--- src/rtl/dec8_rr_arbiter.sv ---
// Round-robin arbiter owning the select/enable of a 3-to-8 decoder; one-hot grant on Y.
// One cycle request-to-grant, grant held until DONE, withdrawal or the MAX_HOLD limit.
module dec8_rr_arbiter #(
   parameter int unsigned MAX_HOLD = 15
) (
   input  logic       clk,
   input  logic       rst,
   input  logic [7:0] REQ,
   input  logic       DONE,
   output logic [2:0] A,
   output logic       EN,
   output logic [7:0] Y,
   output logic       TOUT
);

   typedef enum logic {
      IDLE,
      GRANT
   } state_t;

   localparam logic [7:0] HOLD_LIM = 8'(MAX_HOLD);
   localparam bit         HOLD_ON  = (MAX_HOLD != 0);

   state_t     state;
   state_t     state_nxt;
   logic [2:0] ptr;
   logic [2:0] ptr_nxt;
   logic [7:0] cnt;
   logic [7:0] cnt_nxt;
   logic [2:0] a_nxt;
   logic       en_nxt;
   logic       tout_nxt;
   logic [2:0] pick;
   logic       hold_hit;
   logic       withdrawn;
   logic       release_now;

   // Scan from furthest to nearest so the nearest set bit at or after ptr wins.
   always_comb begin
      pick = ptr;
      for (int k = 7; k >= 0; k--) begin
         if (REQ[ptr + 3'(k)]) begin
            pick = ptr + 3'(k);
         end
      end
   end

   assign hold_hit    = HOLD_ON && (cnt == HOLD_LIM);
   assign withdrawn   = !REQ[A];
   assign release_now = DONE || withdrawn || hold_hit;

   always_comb begin
      state_nxt = state;
      a_nxt     = A;
      en_nxt    = EN;
      tout_nxt  = 1'b0;
      ptr_nxt   = ptr;
      cnt_nxt   = cnt;
      case (state)
         IDLE: begin
            if (|REQ) begin
               a_nxt     = pick;
               en_nxt    = 1'b1;
               cnt_nxt   = 8'd1;
               state_nxt = GRANT;
            end
         end
         GRANT: begin
            if (release_now) begin
               en_nxt    = 1'b0;
               state_nxt = IDLE;
               ptr_nxt   = A + 3'd1;
               cnt_nxt   = 8'd0;
               // A timeout is only flagged when the limit was the sole reason.
               tout_nxt  = hold_hit && !DONE && !withdrawn;
            end else if (cnt != 8'hFF) begin
               cnt_nxt = cnt + 8'd1;
            end
         end
         default: begin
            state_nxt = IDLE;
            en_nxt    = 1'b0;
         end
      endcase
   end

   always_ff @(posedge clk) begin
      if (rst) begin
         state <= IDLE;
         A     <= 3'd0;
         EN    <= 1'b0;
         TOUT  <= 1'b0;
         ptr   <= 3'd0;
         cnt   <= 8'd0;
      end else begin
         state <= state_nxt;
         A     <= a_nxt;
         EN    <= en_nxt;
         TOUT  <= tout_nxt;
         ptr   <= ptr_nxt;
         cnt   <= cnt_nxt;
      end
   end

   assign Y = EN ? (8'b1 << A) : 8'h00;

endmodule

--- config.mk ---
export PLATFORM = ihp-sg13g2
export DESIGN_NAME = dec8_rr_arbiter
export DESIGN_NICKNAME = d
export VERILOG_FILES = /design/src/rtl/dec8_rr_arbiter.sv
export SDC_FILE = /design/constraint.sdc
export NUM_CORES = 1
export LEC_CHECK = 0
export BUFFER_PORTS_ARGS = -buffer_cell sg13g2_buf_2
export CORE_MARGIN = 24
export CORE_UTILIZATION = 61
export DETAILED_ROUTE_END_ITERATION = 8
export PLACE_DENSITY_LB_ADDON = 0.1
export SLEW_MARGIN = 5
export SYNTH_ARGS = -nofsm -noshare
export SYNTH_HDL_FRONTEND = slang
export SYNTH_SLANG_ARGS = --single-unit
--- constraint.sdc ---
create_clock -name clk -period 1.6 [get_ports clk]
set_clock_uncertainty 0.1 [all_clocks]
set_input_delay 0.08 -clock clk [delete_from_list [all_inputs] [get_ports clk]]
set_output_delay 0.08 -clock clk [all_outputs]
set_load 0.02 [all_outputs]
==> results of run 1 <==
[power breakdown]
| part | switching (mW) | internal [mW] |
|---|---|---|
| Clock | 0.104 | 0.120 |
| Sequential | 0.0320 | 0.620 |
| Combinational | 0.299 | 0.285 |
[synth_stat cells, types with 2 or more instances]
cell	count
inv_1	12
nor3_1	8
nand3_1	4
a22oi_1	4
or2_1	2
buf_1	9
nor2_1	18
nor4_1	11
a21oi_1	16
mux2_1	20
nand3b_1	3
buf_4	4
dfrbpq_1	17
a221oi_1	8
nand4_1	3
nor2b_1	6
mux4_1	8
o21ai_1	19
buf_8	4
a21o_1	4
nand2_1	27
and2_1	15
buf_2	4
xnor2_1	4
nand2b_1	13
[flip-flops by register name, summed over array words and instances, names as in the netlist]
register	cells
cnt	8
A	3
ptr	3
EN	1
TOUT	1
state	1
[layout make-up]
class	instances	area share [%]
clock buffer	5	1.74
clock inverter	3	0.392
inverter	14	2.00
multi-input combinational	200	56.3
sequential	17	20.2
tie	17	2.96
timing repair buffer	74	16.4
[worst max-delay path, cell delays in order, from the launching register on]
cell and delay [ns]:
dfrbpq_2 0.22, mux2_1 0.15, a21oi_1 0.08, a221oi_1 0.23, buf_1 0.13, buf_1 0.08, nand3b_1 0.10, a21oi_2 0.17
a21oi_1 0.06, o21ai_1 0.09
[worst paths after layout]
path	from	to	slack (ns)	depth (start not counted)
setup / recovery	A[0]	cnt[2]	0.04	9
hold / removal	DONE	TOUT	0.12	5
setup reg to reg	A[0]	cnt[2]	0.04	9
hold reg to reg	cnt[5]	cnt[5]	0.23	2
[per-stage QoR]
step | worst slack, ns | cell area (um^2) | hold slack (ns) | util [%] | TNS [ns]
2_1_floorplan | 0.0145 | 3590 | 0.133 | - | 0
3_3_place_gp | 0.0147 | 3870 | 0.145 | 71.5 | 0
3_5_place_dp | 0.000235 | 3870 | 0.148 | 71.5 | 0
4_1_cts | 0.000170 | 4000 | 0.100 | 73.8 | 0
5_1_grt | -0.0604 | 4160 | 0.129 | 76.9 | -0.393
6_report | 0.0408 | 4160 | 0.121 | 76.9 | 0
[cell usage in the layout (no fill, tap or decap), types with 5 or more instances in the layout]
cell | netlist | routed
buf_4 | 4 | 5
a221oi_1 | 8 | 8
o21ai_1 | 19 | 19
dfrbpq_1 | 17 | 13
buf_2 | 4 | 30
nor2b_1 | 6 | 6
nor4_1 | 11 | 8
tiehi | 1 | 17
buf_1 | 9 | 38
mux4_1 | 8 | 8
buf_8 | 4 | 5
nor2_1 | 18 | 18
and2_1 | 15 | 15
mux2_1 | 20 | 19
nand2_1 | 27 | 27
inv_1 | 12 | 15
nor3_1 | 8 | 8
nand2b_1 | 13 | 12
a21oi_1 | 16 | 15
[what timing repair did]
| action | in CTS | in global routing |
|---|---|---|
| hold buffers | 1 | 0 |
| setup buffers | 0 | 7 |
| endpoints found under the hold margin | 4 | 0 |
| gates cloned | 0 | 0 |
| pin swaps | 0 | 9 |
| gates resized for setup | 4 | 19 |
| setup endpoints to repair | 1 | 11 |
[per-layer routing]
metal | wire, um | GRT usage, % | share of wire [%] | up-vias
Metal5 | 31 | 0 | 0.42 | -
Metal3 | 3000 | 9.57 | 41 | 81
Metal2 | 3960 | 17.9 | 54 | 922
Metal4 | 407 | 0 | 5.5 | 3
Metal1 | - | - | - | 1062
[cells by family (layout without fill, tap and decap cells)]
group | Yosys count | in the layout | synth area share, %
compound gates | 52 | 52 | 15.6
xor+xnor | 4 | 4 | 1.67
buf+inv | 35 | 96 | 9.70
flops | 17 | 17 | 23.9
mux | 28 | 28 | 19.2
other cells | 1 | 17 | 0.209
simple gates | 116 | 116 | 29.7
==> results.sh, run 1 <==
export IMPL_status="completed"
export IMPL_drc=0
export IMPL_placementRows=19
export IMPL_rsz0062_at_grt="true"
export IMPL_hpwl_um=5730
export IMPL_die_area_um2=15300
export IMPL_fin_crit_ns=1.56
export IMPL_grt_pass1_vias=1989
export IMPL_multi_input_area_um2=2350
export IMPL_cp_max_fo=6
export IMPL_port_buffers=23
export IMPL_num_io_pins=24
export IMPL_drt_total_wl_um=7400
export IMPL_syn_cell_area_um2=3480
export IMPL_yosys_warnings=1
export IMPL_antenna_found_initial=0
export IMPL_grt_usage_pct=6.63
export IMPL_setup_viol=0
export IMPL_synthDominantCellAreaShare_pct=23.9
export IMPL_fin_nets=340
export IMPL_regArea_um2=840
export IMPL_synthFlopType="dfrbpq_1"
export IMPL_path_clk_slew_ns=0.04
export IMPL_ys_seq_area_share_pct=23.9
export IMPL_cts_max_level=2
export IMPL_slew_viol_final=0
export IMPL_grt_max_degree=9
export IMPL_dr_pass1_iters=4
export IMPL_post_place_cells=314
export IMPL_hold_viol=0
export IMPL_clock_sinks=17
export IMPL_ys_ff_latch=17
export IMPL_start_util_pct=64.3
export IMPL_layout_drive_gt1_share_pct=17.0
export IMPL_overflow=0
export IMPL_diodes=0
export IMPL_leakagePower_nw=99.7
export IMPL_max_cap_violations=0
export IMPL_crit_required_ns=1.55
export IMPL_peakVddDrop_mv=4.07
export IMPL_clockBufferDepth=2
export IMPL_syn_inst=253
export IMPL_vias=2068
export IMPL_die_h_um=124
export IMPL_core_area_um2=5410
export IMPL_avgSynthCellArea_um2=13.7
export IMPL_vias_per_cell=6.27
export IMPL_synth_top_area_cell="dfrbpq_1"
export IMPL_worstMarginPinSlew_ns=0.217
export IMPL_drv_fanout=0
export IMPL_max_freq_mhz=641
export IMPL_fin_crit_sh_pct=97.5
export IMPL_wl_per_cell_um=22.4
export IMPL_layoutNonFillerInstCount=330
export IMPL_synth_area_leaders="dfrbpq_1, mux2_1, mux4_1, nand2_1, o21ai_1"
export IMPL_p_total_mw=1.46
export IMPL_numCtsBuffers=5
export IMPL_drt_iter0_drc=158
export IMPL_clk_latency_ns=0.19
export IMPL_fillers=267
export IMPL_grt_pass1_wl_um=11900
export IMPL_max_slew_margin_rel_pct=91.3
export IMPL_cts_root_buf="buf_4"
export IMPL_fp_dieW_um=124
export IMPL_synth_cell_types=35
export IMPL_tap_cells=0
export IMPL_cts_tree="done"
export IMPL_crit_arrival_ns=1.51
export IMPL_cp_end_kind="register"
export IMPL_postRouteAntennaNets=0
export IMPL_start_kind="register"
export IMPL_worstHoldPathType="primary input to register"
export IMPL_syn_to_final_growth_pct=19.7
export IMPL_path_class="register to register"
export IMPL_finalWeightedCongestion=0.514
export IMPL_p_per_area_nw_per_um2=351
Note: power is estimated with default switching activity, not from simulation.
==> run 2: changes to the inputs <==
--- a/config.mk
+++ b/config.mk
@@ -5,9 +5,10 @@
 export SDC_FILE = /design/constraint.sdc
 export NUM_CORES = 1
 export LEC_CHECK = 0
+export ABC_AREA = 1
 export BUFFER_PORTS_ARGS = -buffer_cell sg13g2_buf_2
 export CORE_MARGIN = 24
-export CORE_UTILIZATION = 61
+export CORE_UTILIZATION = 59
 export DETAILED_ROUTE_END_ITERATION = 8
 export PLACE_DENSITY_LB_ADDON = 0.1
 export SLEW_MARGIN = 5
==> results.sh, run 2 <==
export IMPL_synth_cell_types=27
export IMPL_p_sw_mw=0.602
export IMPL_metal4_usage_pct=0.337
export IMPL_leakagePower_nw=77.2
export IMPL_postRouteAntennaNets=0
export IMPL_crit_top_cell="nand2_1"
export IMPL_placementRows=17
export IMPL_cp_max_fo=6
export IMPL_start_kind="register"
export IMPL_grt_pass1_wl_um=9270
export IMPL_cts_root_buf="buf_2"
export IMPL_crit_required_ns=1.57
export IMPL_grt_usage_pct=5.89
export IMPL_path_clk_slew_ns=0.06
export IMPL_combPwrFrac_pct=47.2
export IMPL_crit_chain="buf_2 > nand2_1 > nand3_1 > nand2_1 > nor2_1 > nor2_2 > nand2_1 > nand2_1 > nand2_1 > nand2_1 > nand2_1 > nand2_1 > nand2_2 > nand2_1 > nand2_1 > nand2_2 > a21oi_1"
export IMPL_use_metal2_pct=16.7
export IMPL_die_h_um=117
export IMPL_max_slew_margin_rel_pct=90.4
export IMPL_fin_crit_ns=1.55
export IMPL_overflow=0
export IMPL_grt_max_degree=9
export IMPL_avgSynthCellArea_um2=11.4
export IMPL_synthFlopType="dfrbpq_1"
export IMPL_multi_input_area_um2=1790
export IMPL_worstHoldPathType="primary input to register"
export IMPL_numCtsBuffers=5
export IMPL_start_util_pct=63.7
export IMPL_layoutNonFillerInstCount=318
export IMPL_path_class="register to register"
export IMPL_clockBufferDepth=2
export IMPL_largest_reg_flops=8
export IMPL_pre_cts_ws_ns=-0.0128
export IMPL_die_area_um2=13700
export IMPL_layout_drive_gt1_share_pct=26.1
export IMPL_seqPwrFrac_pct=42.1
export IMPL_cp_end_kind="register"
export IMPL_crit_arrival_ns=1.52
export IMPL_max_cap_violations=0
export IMPL_clk_latency_ns=0.19
export IMPL_fin_crit_sh_pct=97.1
export IMPL_top_regs="cnt: 8 flops, A: 3 flops, ptr: 3 flops"
export IMPL_metal3_usage_pct=7.64
export IMPL_synth_commonest_cells="nand2_1, nor2_1, inv_1"
export IMPL_syn_inst=249
export IMPL_regArea_um2=844
export IMPL_post_place_cells=297
export IMPL_diodes=0
export IMPL_regMostFlops="cnt"
export IMPL_peakVddDrop_mv=4.33
export IMPL_critPathSlowestCell="dfrbpq_2"
export IMPL_slew_viol_final=0
export IMPL_fillers=226
export IMPL_ys_ff_latch=17
export IMPL_worstMarginPinSlew_ns=0.240
export IMPL_vias_per_cell=5.58
export IMPL_setup_viol=0
export IMPL_dr_pass1_iters=4
export IMPL_yosys_warnings=1
export IMPL_vias=1773
export IMPL_synthDominantCellAreaShare_pct=29.4
export IMPL_slowest_delay_ns=0.25
export IMPL_setup_ws_ns=0.0470
export IMPL_cts_max_level=2
export IMPL_drv_fanout=0
export IMPL_drt_total_wl_um=6470
export IMPL_ys_seq_area_share_pct=29.4
export IMPL_mostFrequentLayoutCells="nand2_1, buf_2, nor2_1"
export IMPL_synth_most_common_cell="nand2_1"
export IMPL_p_total_mw=1.59
export IMPL_max_freq_mhz=644
export IMPL_tap_cells=0
export IMPL_final_common_cell="nand2_1"
export IMPL_clock_sinks=17
export IMPL_finalSetupTns_ns=0
export IMPL_antenna_found_initial=0
export IMPL_hold_ws_ns=0.0993
export IMPL_pwr_share_clk_pct=10.7
export IMPL_hold_viol=0
export IMPL_synth_area_leaders="dfrbpq_1, nand2_1, nor2_1, a21oi_1, inv_1"
export IMPL_synth_top_area_cell="dfrbpq_1"
export IMPL_num_io_pins=24
export IMPL_cts_tree="done"
export IMPL_switching_share_pct=37.9
export IMPL_grt_pass1_vias=1592
export IMPL_fin_nets=328
export IMPL_grt_busiest_layer="Metal2"
export IMPL_port_buffers=23
export IMPL_p_int_mw=0.987
export IMPL_fp_dieW_um=117
export IMPL_syn_cell_area_um2=2830
export IMPL_finalWeightedCongestion=0.502
export IMPL_syn_to_final_growth_pct=22.2
export IMPL_drc=0
export IMPL_hpwl_um=4930
export IMPL_rsz0062_at_grt="true"
export IMPL_p_per_area_nw_per_um2=460
export IMPL_drt_iter0_drc=166
export IMPL_wl_per_cell_um=20.3
export IMPL_status="completed"
export IMPL_core_area_um2=4440
run 2: path summary, 6_finish.rpt:
check / from / endpoint / slack, ns / cells after the start
min reg2reg: cnt[3] / cnt[3] / 0.21 / 2
min: DONE / TOUT / 0.1 / 5
max: ptr[0] / A[1] / 0.05 / 17
max reg2reg: ptr[0] / A[1] / 0.05 / 17
run 2: cell families (layout without fill, tap and decap cells):
logic type                Yosys count  count (layout)  synth area share [%]
other                               1              17                 0.257
xor gates and xnor gates            8               8                  4.11
and+or+nand+nor                   149             149                  43.4
buffers and inverters              36              89                  9.75
AOI/OAI and AO/OA                  38              38                  13.1
DFF                                17              17                  29.4
run 2: layer usage:
| layer | wire length (um) | share of wire, % |
|---|---|---|
| Metal5 | 10 | 0.15 |
| Metal4 | 520 | 8.0 |
| Metal3 | 2260 | 35 |
| Metal2 | 3670 | 57 |
run 2: critical path, delay by kind of cell, from the launching register on:
family                 cells  cell delay (ns)
AO/OA/AOI/OAI              1             0.06
flip-flops                 1             0.25
AND/OR/NAND/NOR           15             0.91
buffers and inverters      1             0.12
run 2: stage by stage:
| step | util, % | instance area [um^2] |
|---|---|---|
| 2_1_floorplan | - | 2940 |
| 4_1_cts | 73.0 | 3240 |
| 3_5_place_dp | 71.2 | 3160 |
| 3_3_place_gp | 71.2 | 3160 |
| 5_1_grt | 77.8 | 3460 |
| 6_report | 77.8 | 3460 |
run 2: area by class of cell:
cell class / count / area share (%)
Clock buffer: 5 / 1.31
Clock inverter: 3 / 0.472
Inverter: 32 / 5.62
Multi-Input combinational cell: 195 / 51.8
Sequential cell: 17 / 24.4
Tie cell: 17 / 3.57
Timing Repair Buffer: 49 / 12.9
run 2: power groups by stage:
stage          clock network (mW)  logic [mW]  registers [mW]
6_report                    0.170       0.750           0.669
3_3_place_gp                    0       0.613           0.666
2_1_floorplan                   0       0.473           0.672
4_1_cts                     0.172       0.632           0.660
5_1_grt                     0.196       0.828           0.672
3_5_place_dp                    0       0.626           0.668
run 2: timing repair:
item                                   in CTS  in global routing
hold buffers                                1                  0
pin swaps                                   0                 17
setup buffers                               0                 12
setup endpoints to repair                   1                 11
gates resized for setup                     2                 32
endpoints found under the hold margin       2                  0
==> run 3: changes to the inputs <==
==> constraint.sdc (replaced) <==
create_clock -name clk -period 1.68 [get_ports clk]
set_clock_uncertainty 0.1 [all_clocks]
set_input_delay 0.084 -clock clk [delete_from_list [all_inputs] [get_ports clk]]
set_output_delay 0.084 -clock clk [all_outputs]
set_load 0.02 [all_outputs]
==> results.sh, run 3 (synthesis results as in run 2) <==
export IMPL_placementRows=17
export IMPL_clk_latency_ns=0.19
export IMPL_hold_viol=0
export IMPL_hold_ws_ns=0.0876
export IMPL_path_clk_slew_ns=0.05
export IMPL_numCtsBuffers=5
export IMPL_crit_arrival_ns=1.50
export IMPL_final_common_cell="nand2_1"
export IMPL_drv_fanout=0
export IMPL_tap_cells=0
export IMPL_reg2reg_depth=16
export IMPL_fin_crit_sh_pct=91.1
export IMPL_syn_to_final_growth_pct=17.0
export IMPL_start_util_pct=63.7
export IMPL_fillers=233
export IMPL_top_regs="cnt: 8 flops, A: 3 flops, ptr: 3 flops"
export IMPL_status="completed"
export IMPL_vias_per_cell=5.36
export IMPL_overflow=0
export IMPL_setup_ws_ns=0.150
export IMPL_cp_num_cells=16
export IMPL_crit_top_cell="nand2_1"
export IMPL_fin_nets=316
export IMPL_cpLargestDelayFamily="simple AND/OR/NAND/NOR gates"
export IMPL_wl_per_cell_um=18.6
export IMPL_antenna_found_initial=0
export IMPL_multi_input_area_um2=1750
export IMPL_setup_viol=0
export IMPL_crit_chain="buf_1 > nor2_2 > xnor2_1 > nor2b_2 > nor2_1 > nand2_1 > nand2_1 > nand2_1 > nand2_1 > nand2_1 > nand2_1 > nand2_1 > nand2_1 > nand2_1 > nand2_1 > a21oi_1"
export IMPL_crit_required_ns=1.65
export IMPL_cts_root_buf="buf_2"
export IMPL_layout_drive_gt1_share_pct=23.2
export IMPL_clockBufferDepth=2
export IMPL_regMostFlops="cnt"
export IMPL_grt_usage_pct=5.79
export IMPL_max_cap_violations=0
export IMPL_regArea_um2=840
export IMPL_core_area_um2=4440
export IMPL_diodes=0
export IMPL_grt_pass1_wl_um=9160
export IMPL_postRouteAntennaNets=0
export IMPL_hpwl_um=4740
export IMPL_drc=0
export IMPL_cp_end_kind="register"
export IMPL_max_freq_mhz=654
export IMPL_finalWeightedCongestion=0.506
export IMPL_clock_sinks=17
export IMPL_max_slew_margin_rel_pct=91.0
export IMPL_final_core_util_pct=74.5
export IMPL_cts_tree="done"
export IMPL_cts_max_level=2
export IMPL_hold_depth=5
export IMPL_largest_reg_flops=8
export IMPL_p_total_mw=1.42
export IMPL_path_class="register to register"
export IMPL_fin_crit_ns=1.53
export IMPL_die_h_um=117
export IMPL_peakVddDrop_mv=16.3
export IMPL_worstMarginPinSlew_ns=0.226
export IMPL_slew_viol_final=0
export IMPL_port_buffers=23
export IMPL_vias=1641
export IMPL_drt_total_wl_um=5690
export IMPL_placed_cell_area_um2=3170
export IMPL_slowest_delay_ns=0.22
export IMPL_worstHoldPathType="primary input to register"
export IMPL_final_area_um2=3310
export IMPL_leakagePower_nw=84.7
export IMPL_grt_max_degree=9
export IMPL_dr_pass1_iters=4
export IMPL_cp_max_fo=6
export IMPL_mostFrequentLayoutCells="nand2_1, buf_2, nor2_1"
export IMPL_die_area_um2=13700
export IMPL_grt_pass1_vias=1562
export IMPL_drt_iter0_drc=82
export IMPL_critPathSlowestCell="dfrbpq_2"
export IMPL_pre_cts_ws_ns=0.0678
export IMPL_cp_num_buf_inv=1
export IMPL_start_kind="register"
export IMPL_num_io_pins=24
export IMPL_fp_dieW_um=117
export IMPL_p_per_area_nw_per_um2=430
[run 3: cell count changes in the layout (fill, tap and decap cells not counted), sizes merged]
cell | previous run | this run
buf | 53 | 41
[run 3: layout make-up]
class	instances	area share, %
multi-input cells	195	53.0
flip-flops and latches	17	25.4
repair buffers	37	10.3
inverters	32	5.76
tie cells	17	3.73
clock buffers	5	1.37
clock inverters	3	0.493
[run 3: metal layers]
layer	global-route usage (%)	routed length [um]	vias up
Metal1	-	-	903
Metal2	16.5	3410	693
Metal3	7.69	2090	45
Metal4	0	184	0
Metal5	0	0	-
[run 3: power breakdown]
part	switching [mW]	total (mW)	internal (mW)
Clock	0.0946	0.159	0.0645
Sequential	0.0366	0.633	0.597
Combinational	0.389	0.632	0.242
Total	0.520	1.42	0.904
[run 3: path summary, 6_finish.rpt]
check	endpoint	slack, ns	startpoint
max	A[1]	0.15	ptr[0]
min	TOUT	0.09	DONE
max reg2reg	A[1]	0.15	ptr[0]
min reg2reg	cnt[2]	0.21	cnt[2]
[run 3: what timing repair did]
item	in CTS	in global routing
hold endpoints to repair	2	0
hold buffers	1	0
gates resized for setup	0	18
setup buffers	0	1
setup endpoints to repair	0	5
[run 3: worst register-to-register path, stage by stage (launching register included)]
cell and delay (ns):
dfrbpq_2 0.22, buf_1 0.08, nor2_2 0.06, xnor2_1 0.18, nor2b_2 0.19, nor2_1 0.05
nand2_1 0.03, nand2_1 0.04, nand2_1 0.04, nand2_1 0.06, nand2_1 0.04, nand2_1 0.05
nand2_1 0.06, nand2_1 0.05, nand2_1 0.04, nand2_1 0.05, a21oi_1 0.06
[run 3: metrics by stage]
step	TNS [ns]	cells
2_1_floorplan	0	265
3_3_place_gp	0	296
3_5_place_dp	0	296
4_1_cts	0	305
5_1_grt	-0.0189	306
6_report	0	306
